$ cat config.mk
export PLATFORM = asap7
export DESIGN_NAME = mc_ctrl_fsm
export DESIGN_NICKNAME = d
export VERILOG_FILES = /design/src/rtl/mips_ctrl_pkg.sv /design/src/rtl/mc_ctrl_fsm.sv
export SDC_FILE = /design/constraint.sdc
export NUM_CORES = 1
export LEC_CHECK = 0
export ABC_AREA = 1
export BUFFER_PORTS_ARGS = -buffer_cell BUFx2_ASAP7_75t_R
export CORE_AREA = 1 1 6.8 7
export CORNER = TC
export DETAILED_ROUTE_END_ITERATION = 16
export DIE_AREA = 0 0 7.8 8
export PLACE_DENSITY = 0.75
export SLEW_MARGIN = 25
export SYNTH_ARGS = -nofsm -noshare
export SYNTH_HDL_FRONTEND = slang
export SYNTH_SLANG_ARGS = --single-unit
export TNS_END_PERCENT = 20
$ cat constraint.sdc
# times in ps, capacitances in fF
create_clock -name clk -period 710 [get_ports clk]
set_input_delay 71 -clock clk [delete_from_list [all_inputs] [get_ports clk]]
set_output_delay 71 -clock clk [all_outputs]
set_load 3 [all_outputs]
$ cat src/rtl/mips_ctrl_pkg.sv
`default_nettype none
// ============================================================================
//  Module  : mips_ctrl_pkg
//  Brief   : Shared encodings for the multicycle MIPS main control unit:
//            opcodes, ALUOp codes, FSM states, datapath select codes and
//            the I-type ALU decode helper.
//  Rev     : 1.0  initial release
// ============================================================================
package mips_ctrl_pkg;

  // Opcode field values (IR[31:26])
  localparam logic [5:0] OP_RTYPE = 6'b000000;
  localparam logic [5:0] OP_J     = 6'b000010;
  localparam logic [5:0] OP_JAL   = 6'b000011;
  localparam logic [5:0] OP_BEQ   = 6'b000100;
  localparam logic [5:0] OP_BNE   = 6'b000101;
  localparam logic [5:0] OP_ADDI  = 6'b001000;
  localparam logic [5:0] OP_SLTI  = 6'b001010;
  localparam logic [5:0] OP_SLTIU = 6'b001011;
  localparam logic [5:0] OP_ANDI  = 6'b001100;
  localparam logic [5:0] OP_ORI   = 6'b001101;
  localparam logic [5:0] OP_XORI  = 6'b001110;
  localparam logic [5:0] OP_LUI   = 6'b001111;
  localparam logic [5:0] OP_LW    = 6'b100011;
  localparam logic [5:0] OP_SW    = 6'b101011;

  // ALUOp encodings understood by the ALU control decoder
  localparam logic [2:0] ALUOP_ADD   = 3'b000;
  localparam logic [2:0] ALUOP_SUB   = 3'b001;
  localparam logic [2:0] ALUOP_AND   = 3'b010;
  localparam logic [2:0] ALUOP_OR    = 3'b011;
  localparam logic [2:0] ALUOP_XOR   = 3'b100;
  localparam logic [2:0] ALUOP_SLT   = 3'b101;
  localparam logic [2:0] ALUOP_FUNCT = 3'b110;
  localparam logic [2:0] ALUOP_SLTU  = 3'b111;

  // FSM state encodings
  localparam logic [3:0] S_RST    = 4'd0;
  localparam logic [3:0] FETCH    = 4'd1;
  localparam logic [3:0] DECODE   = 4'd2;
  localparam logic [3:0] EXEC_R   = 4'd3;
  localparam logic [3:0] EXEC_I   = 4'd4;
  localparam logic [3:0] ALU_WB   = 4'd5;
  localparam logic [3:0] MEM_ADDR = 4'd6;
  localparam logic [3:0] MEM_RD   = 4'd7;
  localparam logic [3:0] MEM_WB   = 4'd8;
  localparam logic [3:0] MEM_WR   = 4'd9;
  localparam logic [3:0] BRANCH   = 4'd10;
  localparam logic [3:0] JUMP     = 4'd11;
  localparam logic [3:0] HALT     = 4'd12;

  // Register-file destination select
  localparam logic [1:0] REGDST_RT = 2'b00;
  localparam logic [1:0] REGDST_RD = 2'b01;
  localparam logic [1:0] REGDST_RA = 2'b10;

  // Register-file write-data select
  localparam logic [1:0] MTR_ALUOUT = 2'b00;
  localparam logic [1:0] MTR_MDR    = 2'b01;
  localparam logic [1:0] MTR_PC     = 2'b10;
  localparam logic [1:0] MTR_LUI    = 2'b11;

  // ALU operand A select
  localparam logic [1:0] SRCA_PC   = 2'b00;
  localparam logic [1:0] SRCA_REGA = 2'b01;

  // ALU operand B select; code 11 means zero-ext imm in EXEC_I and
  // sign-ext imm<<2 in DECODE, the datapath picks by state
  localparam logic [1:0] SRCB_REGB = 2'b00;
  localparam logic [1:0] SRCB_FOUR = 2'b01;
  localparam logic [1:0] SRCB_SIMM = 2'b10;
  localparam logic [1:0] SRCB_EXT  = 2'b11;

  // PC source select
  localparam logic [1:0] PCSRC_ALU    = 2'b00;
  localparam logic [1:0] PCSRC_ALUOUT = 2'b01;
  localparam logic [1:0] PCSRC_JUMP   = 2'b10;
  localparam logic [1:0] PCSRC_REGA   = 2'b11;

  typedef struct packed {
    logic [2:0] alu_op;
    logic [1:0] alu_src_b;
  } exec_i_ctrl_t;

  // Immediate-type ALU control: logical ops zero-extend, arithmetic and
  // compare ops sign-extend; lui bypasses the ALU entirely.
  function automatic exec_i_ctrl_t exec_i_decode(input logic [5:0] op);
    exec_i_ctrl_t c;
    c.alu_op    = ALUOP_ADD;
    c.alu_src_b = SRCB_REGB;
    case (op)
      OP_ADDI:  begin c.alu_op = ALUOP_ADD;  c.alu_src_b = SRCB_SIMM; end
      OP_ANDI:  begin c.alu_op = ALUOP_AND;  c.alu_src_b = SRCB_EXT;  end
      OP_ORI:   begin c.alu_op = ALUOP_OR;   c.alu_src_b = SRCB_EXT;  end
      OP_XORI:  begin c.alu_op = ALUOP_XOR;  c.alu_src_b = SRCB_EXT;  end
      OP_SLTI:  begin c.alu_op = ALUOP_SLT;  c.alu_src_b = SRCB_SIMM; end
      OP_SLTIU: begin c.alu_op = ALUOP_SLTU; c.alu_src_b = SRCB_SIMM; end
      default:  begin c.alu_op = ALUOP_ADD;  c.alu_src_b = SRCB_REGB; end
    endcase
    return c;
  endfunction

  // Opcodes routed to EXEC_I
  function automatic logic is_itype(input logic [5:0] op);
    return (op == OP_ADDI) || (op == OP_ANDI) || (op == OP_ORI) ||
           (op == OP_XORI) || (op == OP_SLTI) || (op == OP_SLTIU) ||
           (op == OP_LUI);
  endfunction

endpackage : mips_ctrl_pkg
`default_nettype wire

$ cat src/rtl/mc_ctrl_fsm.sv
`default_nettype none
// ============================================================================
//  Module  : mc_ctrl_fsm
//  Brief   : Multicycle MIPS main control FSM. Sequences fetch, decode,
//            execute, memory and writeback over a shared ALU/memory port.
//            Outputs are decoded from state, with mem_ready, zero and jr
//            folded into the handful of strobes that depend on them.
//  Rev     : 1.0  initial release
// ============================================================================
module mc_ctrl_fsm
  import mips_ctrl_pkg::*;
#(
  parameter int OPCODE_W = 6,
  parameter int ALUOP_W  = 3
) (
  input  logic                clk,
  input  logic                reset,
  input  logic [OPCODE_W-1:0] opcode,
  input  logic                jr,
  input  logic                zero,
  input  logic                mem_ready,
  output logic                pc_write,
  output logic                ir_write,
  output logic                mem_read,
  output logic                mem_write,
  output logic                iord,
  output logic                reg_write,
  output logic [1:0]          reg_dst,
  output logic [1:0]          mem_to_reg,
  output logic [1:0]          alu_src_a,
  output logic [1:0]          alu_src_b,
  output logic [ALUOP_W-1:0]  alu_op,
  output logic [1:0]          pc_source,
  output logic                invalid_op
);

  logic [3:0]   r_state;
  logic [3:0]   w_next;
  logic         r_invalid_op;
  exec_i_ctrl_t w_ictl;

  assign w_ictl     = exec_i_decode(opcode);
  assign invalid_op = r_invalid_op;

  // State register and sticky invalid-opcode flag; reset overrides any wait
  always_ff @(posedge clk) begin
    if (reset) begin
      r_state      <= S_RST;
      r_invalid_op <= 1'b0;
    end else begin
      r_state <= w_next;
      if (w_next == HALT) begin
        r_invalid_op <= 1'b1;
      end
    end
  end

  // Next-state decode, including opcode dispatch out of DECODE
  always_comb begin
    w_next = r_state;
    case (r_state)
      S_RST:  w_next = FETCH;
      FETCH:  w_next = mem_ready ? DECODE : FETCH;
      DECODE: begin
        if (opcode == OP_RTYPE) begin
          w_next = EXEC_R;
        end else if ((opcode == OP_LW) || (opcode == OP_SW)) begin
          w_next = MEM_ADDR;
        end else if ((opcode == OP_BEQ) || (opcode == OP_BNE)) begin
          w_next = BRANCH;
        end else if ((opcode == OP_J) || (opcode == OP_JAL)) begin
          w_next = JUMP;
        end else if (is_itype(opcode)) begin
          w_next = EXEC_I;
        end else begin
          w_next = HALT;
        end
      end
      EXEC_R:   w_next = jr ? FETCH : ALU_WB;
      EXEC_I:   w_next = ALU_WB;
      ALU_WB:   w_next = FETCH;
      MEM_ADDR: w_next = (opcode == OP_SW) ? MEM_WR : MEM_RD;
      MEM_RD:   w_next = mem_ready ? MEM_WB : MEM_RD;
      MEM_WB:   w_next = FETCH;
      MEM_WR:   w_next = mem_ready ? FETCH : MEM_WR;
      BRANCH:   w_next = FETCH;
      JUMP:     w_next = FETCH;
      HALT:     w_next = HALT;
      default:  w_next = S_RST;
    endcase
  end

  // Datapath control decode; every state starts from all-zero controls
  always_comb begin
    pc_write   = 1'b0;
    ir_write   = 1'b0;
    mem_read   = 1'b0;
    mem_write  = 1'b0;
    iord       = 1'b0;
    reg_write  = 1'b0;
    reg_dst    = REGDST_RT;
    mem_to_reg = MTR_ALUOUT;
    alu_src_a  = SRCA_PC;
    alu_src_b  = SRCB_REGB;
    alu_op     = ALUOP_ADD;
    pc_source  = PCSRC_ALU;
    case (r_state)
      FETCH: begin
        // PC+4 computed on the ALU while the instruction is read
        mem_read  = 1'b1;
        alu_src_b = SRCB_FOUR;
        ir_write  = mem_ready;
        pc_write  = mem_ready;
      end
      DECODE: begin
        // Speculatively form the branch target into ALUOut
        alu_src_b = SRCB_EXT;
      end
      EXEC_R: begin
        alu_src_a = SRCA_REGA;
        alu_op    = ALUOP_FUNCT;
        if (jr) begin
          pc_write  = 1'b1;
          pc_source = PCSRC_REGA;
        end
      end
      EXEC_I: begin
        alu_src_a = SRCA_REGA;
        alu_op    = w_ictl.alu_op;
        alu_src_b = w_ictl.alu_src_b;
      end
      ALU_WB: begin
        reg_write = 1'b1;
        if (opcode == OP_RTYPE) begin
          reg_dst = REGDST_RD;
        end else if (opcode == OP_LUI) begin
          mem_to_reg = MTR_LUI;
        end
      end
      MEM_ADDR: begin
        alu_src_a = SRCA_REGA;
        alu_src_b = SRCB_SIMM;
      end
      MEM_RD: begin
        mem_read = 1'b1;
        iord     = 1'b1;
      end
      MEM_WB: begin
        reg_write  = 1'b1;
        mem_to_reg = MTR_MDR;
      end
      MEM_WR: begin
        mem_write = 1'b1;
        iord      = 1'b1;
      end
      BRANCH: begin
        alu_src_a = SRCA_REGA;
        alu_op    = ALUOP_SUB;
        pc_source = PCSRC_ALUOUT;
        pc_write  = (opcode == OP_BNE) ? ~zero : zero;
      end
      JUMP: begin
        pc_write  = 1'b1;
        pc_source = PCSRC_JUMP;
        if (opcode == OP_JAL) begin
          // Link register receives the already-incremented PC
          reg_write  = 1'b1;
          reg_dst    = REGDST_RA;
          mem_to_reg = MTR_PC;
        end
      end
      default: begin
        // S_RST and HALT keep every control at zero
      end
    endcase
  end

endmodule : mc_ctrl_fsm
`default_nettype wire

==> results.json, run 1 <==
{
  "status": "finished, final reports clean",
  "syn_area_um2": 12.8,
  "ios": 31,
  "clk_pin_slew_ps": 12,
  "clock_latency_ps": 36,
  "drtPass1Iterations": 2,
  "dieArea_um2": 62.4,
  "setup_viol": 0,
  "cp.required_ps": 639,
  "grt_max_degree": 9,
  "wl_m4_um": 25,
  "io_buffers": 29,
  "die_w_um": 7.80,
  "reg2reg_from": "r_state[2]",
  "hold_path.class": "in2reg",
  "gp_congestion": 0.504,
  "arrival_ps": 286,
  "n_antenna_cell": 0,
  "syn_nets": 139,
  "cts_htree_levels": 1,
  "p_clk_share_pct": 23.2,
  "grt_pass1_wl_um": 459,
  "ir_drop_mv": 1.02,
  "dieHeight_um": 8,
  "overflow": 0,
  "cts_setup_buffers": 0,
  "synth_top_area_share_pct": 15.7,
  "crit_end": "pc_write",
  "async_flop_share_pct": 0,
  "syn-instance-count": 128,
  "seqPwrFrac_pct": 27.4,
  "power_density_nw_per_um2": 2400,
  "slew_headroom_pct": 74.9,
  "synth-seq-cells": 5,
  "synth_top_area_cell": "NOR2x1",
  "cts_buffer_depth": 2,
  "cp-start-kind": "flop",
  "initialDrtViolationCount": 12,
  "wl_m3_um": 132,
  "num_rows": 21,
  "cp-end-kind": "output pin",
  "p_total_uw": 39.1,
  "tritoncts": "done",
  "drive_gt1_share_pct": 32.1,
  "power_frac_comb_pct": 49.4,
  "avgRoutedWirePerCell_um": 1.30,
  "vias": 1084,
  "cts-root-buf": "BUFx2",
  "worst_slew_pin_slew_ps": 80.2,
  "sw_frac_of_total_pct": 43.7,
  "finalCritPeriodShare_pct": 50.3,
  "viasPerCell": 5.39,
  "syn_area_per_cell_um2": 0.100,
  "slew_viol_final": 0,
  "rrSetupSlack_ps": 468,
  "synth.most_common_cell": "NOR2x1",
  "synth_top_cells_by_area": "NOR2x1 16%, NAND2x1 13%, DFFHQNx1 11%",
  "drv_cap": 0,
  "nets": 171,
  "drt_wl_total_um": 262,
  "p_int_uw": 22.0,
  "ant_nets": 0,
  "multi_input_area_um2": 10.0,
  "synth_seq_area_share_pct": 11.4,
  "worstSetupPathType": "reg2out",
  "area_delta_synth_final_pct": 27.1,
  "post-route-min-period_ps": 357,
  "finalSetupTns_ps": 0,
  "synth_common_cells": "23 x NOR2x1, 21 x INVx1, 19 x NAND2x1",
  "hold_violations": 0,
  "stdcell_count": 201,
  "leakagePower_uw": 0.0143,
  "m2_length_um": 90,
  "cts_hold_buf": 0,
  "numPlacedInstances": 197,
  "ys_types": 29,
  "cts_buffers": 3,
  "ys_warn_count": 1,
  "grt_pass1_vias": 1157,
  "rsz0062_at_grt": "no",
  "fp.coreArea_um2": 32.5,
  "critPathLaunch": "r_state[3]",
  "dp_hpwl_um": 240,
  "drc": 0,
  "grt_use_total_pct": 5.49,
  "reg2reg_to": "r_state[0]",
  "dominantRegCellSynth": "DFFHQNx1",
  "start_util_pct": 39.4,
  "fillers": 197,
  "r2r_cells": 6,
  "skew_ps": 1.76,
  "register_area_um2": 1.46,
  "max_freq_mhz": 2800,
  "ctsResizeCount": 0,
  "worst-path-max-fanout": 8,
  "p_switching_uw": 17.1,
  "cts.sinks": 5
}
[flip-flops by register name (all words and copies together), names as in the netlist]
register    flops
invalid_op      1
r_state         4
[power by group through the flow]
stage          registers [uW]  clock network (uW)  logic (uW)
6_report                 10.7                9.06        19.3
5_1_grt                  10.8                9.47        20.3
4_1_cts                  10.7                9.14        19.5
3_5_place_dp             10.9                   0        19.4
3_3_place_gp             10.9                   0        19.3
2_1_floorplan            10.9                   0        14.7
[cell families after synthesis]
family	synth area share [%]
XOR/XNOR	1.25
flip-flops	11.4
AO/OA/AOI/OAI	31.4
buffers and inverters	10.1
AND/OR/NAND/NOR	45.4
other	0.342
[cell type report]
class                      instances  share of cell area (%)
multi-input combinational         96                    61.5
timing repair buffer              29                    13.0
sequential                         5                    8.96
tap                               42                    7.53
inverter                          24                    6.99
clock buffer                       4                    1.79
tie                                1                   0.269
[worst max-delay path, cell delays in order, from the launching register on]
cell and delay, ps:
DFFHQNx1 83, INVx4 17, NAND2x2 28, NOR2x2 21, AO21x2 29, AO21x1 22
AO21x2 25, BUFx2 23
[worst min path at each step]
| stage | cells after the start | to | startpoint | slack, ps |
|---|---|---|---|---|
| 2_1_floorplan | 1 | r_state[0] | reset | 66 |
| 3_3_place_gp | 3 | invalid_op | invalid_op | 67 |
| 3_5_place_dp | 3 | invalid_op | invalid_op | 68 |
| 4_1_cts | 2 | r_state[0] | reset | 52 |
| 5_1_grt | 2 | r_state[0] | reset | 52 |
| 6_report | 2 | r_state[0] | reset | 52 |
[stage by stage]
| stage | utilization [%] | hold slack [ps] | cell area [um^2] | setup WS, ps |
|---|---|---|---|---|
| final | 50.1 | 52.0 | 16.3 | 353 |
| after CTS | 50.1 | 52.2 | 16.3 | 353 |
| after detailed placement | 49.2 | 68.4 | 16.0 | 386 |
| after floorplan | - | 65.7 | 12.8 | 412 |
| after global placement | 49.2 | 67.2 | 16.0 | 390 |
| after global routing | 50.1 | 52.5 | 16.3 | 345 |
[metal layers]
layer	track usage, %	share of wire [%]
M4	1.96	9.5
M2	11.1	34
M5	2.38	5.0
M3	11.3	50
M7	0	0
M6	0	0
[cells in the final DEF (no fill, tap or decap), drive strengths merged, types with 3 or more instances in the layout]
master / netlist / final
AND2: 4 / 4
BUF: 2 / 33
DFFHQN: 5 / 5
NOR2: 26 / 26
NAND2: 22 / 22
AOI21: 6 / 6
AOI211: 3 / 3
INV: 24 / 24
AO21: 10 / 10
OAI21: 12 / 12
Note: power is estimated with default switching activity, not from simulation.
==> inputs of run 2 (changes only) <==
Settings changed: ABC_AREA 1 to 0, CORE_AREA 1 1 6.8 7 to 1 1 6.7 6.9, DIE_AREA 0 0 7.8 8 to 0 0 7.7 7.9, PLACE_DENSITY 0.75 to 0.78.
Clock period 710 ps to 320 ps, I/O delays scaled along.
==> run 2 against run 1 <==
Net effect: count of clock-buffer cells in the layout unchanged; die area decreased by 2.5%; synthesized cell count shrank 4.7%; critical path type unchanged; cell count is 7.0% lower; highest routed layer unchanged; critical path depth fell by 1; sequential share of layout area rose by 0.72 points; hold slack lost 38 ps; clock skew up 0.26 ps.
==> results.json, run 2 <==
{
  "overflow": 0,
  "synth_seq_area_share_pct": 11.8,
  "p_switching_uw": 32.9,
  "status": "finished, final reports clean",
  "slowest_stage": "DFFHQNx2",
  "tritoncts": "done",
  "cts_buffers": 3,
  "ios": 31,
  "drc": 0,
  "final_cell_mix": "33 x BUFx2, 13 x INVx1, 11 x AND3x1, 10 x AO21x1",
  "skew_ps": 2.03,
  "grt_pass1_wl_um": 477,
  "cts_htree_levels": 1,
  "setup_viol": 0,
  "ys_warn_count": 1,
  "worst_slew_pin_slew_ps": 75.9,
  "dp_hpwl_um": 225,
  "yosys.area_share.xor_xnor_pct": 6.49,
  "mostFrequentLayoutCell": "BUFx2",
  "hold_path.class": "in2reg",
  "vias": 1213,
  "slew_viol_final": 0,
  "post-place-ws_ps": 39.4,
  "top_register": "r_state",
  "synth-seq-cells": 5,
  "power_density_nw_per_um2": 5520,
  "io_buffers": 29,
  "async_flop_share_pct": 0,
  "ys_types": 29,
  "multi_input_area_um2": 9.17,
  "drt_wl_total_um": 289,
  "hold_violations": 0,
  "die_w_um": 7.70,
  "syn_area_per_cell_um2": 0.101,
  "finalCritPeriodShare_pct": 95.4,
  "syn_nets": 133,
  "drv_cap": 0,
  "grt_max_degree": 15,
  "avgRoutedWirePerCell_um": 1.55,
  "start_util_pct": 38.5,
  "register_area_um2": 1.47,
  "cts-root-buf": "BUFx2",
  "slew_headroom_pct": 76.3,
  "worst-path-max-fanout": 14,
  "dieHeight_um": 7.90,
  "cts.sinks": 5,
  "setup_ws_ps": 14.6,
  "worstSetupPathType": "reg2out",
  "syn_area_um2": 12.4,
  "ant_nets": 0,
  "cts_hold_buf": 0,
  "clock_latency_ps": 37,
  "cts_setup_buffers": 0,
  "ir_drop_mv": 3.49,
  "dominantRegCellSynth": "DFFHQNx1",
  "synth_comb_area_leader": "simple AND/OR/NAND/NOR gates",
  "clk_pin_slew_ps": 14,
  "synth_top_area_share_pct": 11.8,
  "dieArea_um2": 60.8,
  "n_antenna_cell": 0,
  "cp.required_ps": 288,
  "initialDrtViolationCount": 75,
  "highest_layer": "M5",
  "drtPass1Iterations": 3,
  "finalSetupTns_ps": 0,
  "wl_m4_um": 35,
  "cts_buffer_depth": 2,
  "largest_reg_flops": 4,
  "synthSimpleGateAreaFrac_pct": 46.6,
  "sw_frac_of_total_pct": 39.1,
  "num_rows": 21,
  "p_int_uw": 51.1,
  "synth_top_cells_by_area": "DFFHQNx1 12%, AND3x1 7.8%, AO21x1 7.1%",
  "slowest_delay_ps": 86,
  "synth_compound_gate_area_share_pct": 21.1,
  "arrival_ps": 273,
  "gp_congestion": 0.500,
  "cp-start-kind": "flop",
  "m2_length_um": 110,
  "ctsResizeCount": 0,
  "crit_path_cell_trace": "NOR2x1 -> AND3x1 -> INVx1 -> OR4x1 -> INVx1 -> BUFx2",
  "synth_top_area_cell": "DFFHQNx1",
  "p_clk_share_pct": 25.2,
  "rsz0062_at_grt": "no",
  "wl_m3_um": 131,
  "max_freq_mhz": 3270,
  "grt_use_total_pct": 6.05,
  "drive_gt1_share_pct": 40.0,
  "seqPwrFrac_pct": 26.7,
  "post-route-min-period_ps": 305,
  "grt_pass1_vias": 1089,
  "nets": 157,
  "p_total_uw": 84.0,
  "cp-end-kind": "output pin",
  "fp.coreArea_um2": 32.1,
  "viasPerCell": 6.49,
  "synth_common_cells": "13 x INVx1, 11 x AND3x1, 10 x AO21x1",
  "fillers": 189,
  "cpMostUsedCell": "INVx1",
  "syn-instance-count": 122,
  "area_delta_synth_final_pct": 23.0,
  "power_frac_comb_pct": 48.2,
  "synth_fa_ha_area_share_pct": 0,
  "synth.most_common_cell": "INVx1",
  "leakagePower_uw": 0.0141
}
## run 2: cell count changes in the layout (fill, tap and decap cells not counted), moves of 6 or more
cell,delta
NOR2x1,-15
OR3x1,+6
NAND2x1,-17
INVx1,-8
AND4x1,+7
OR4x1,+6
AND3x1,+11
OAI21x1,-12
## run 2: cell type report
class	instances	area share (%)
clock buffers	4	1.92
inverters	14	4.12
multi-input cells	89	60.3
flip-flops and latches	5	9.68
well taps	42	8.05
tie cells	1	0.288
repair buffers	32	15.6
## run 2: worst paths after layout
path,slack (ps),end,depth (start not counted),start
max,15,reg_dst[0],6,r_state[2]
min,14,r_state[0],2,reset
max reg2reg,51,invalid_op,5,r_state[3]
min reg2reg,63,invalid_op,1,invalid_op
## run 2: kinds of logic (layout without fill, tap and decap cells)
group,after synthesis,after routing
simple gates,60,60
buf+inv,27,50
compound gates,24,24
xor+xnor,5,5
flops,5,5
other cells,1,1
## run 2: critical path: cells and delay by family, from the launching register on
family / cells / cell delay [ps]
buffers and inverters: 3 / 44
AND/OR/NAND/NOR: 3 / 105
flip-flops: 1 / 86
## run 2: power by group through the flow
stage	clock network (uW)	logic [uW]	registers (uW)
6_report	21.1	40.5	22.4
3_5_place_dp	0	40.3	22.8
5_1_grt	22.6	42.2	22.5
4_1_cts	21.5	40.5	22.3
2_1_floorplan	0	33.3	21.9
3_3_place_gp	0	40.1	22.8
## run 2: routing by layer
metal  GRT usage, %  up-vias
M7                0        -
M6                0        0
M5             2.31        0
M4             3.08       20
M3             11.3       93
M2             12.9      617
M1                -      483
## run 2: metrics by stage
stage / utilization [%] / hold WS, ps / cells / cell area [um^2]
finish: 47.3 / 14.2 / 187 / 15.2
global route: 47.3 / 12.2 / 187 / 15.2
CTS: 47.3 / 13.5 / 187 / 15.2
detailed placement: 46.3 / 54.5 / 183 / 14.9
global placement: 46.3 / 54.5 / 183 / 14.9
floorplan: - / 52.3 / 122 / 12.4
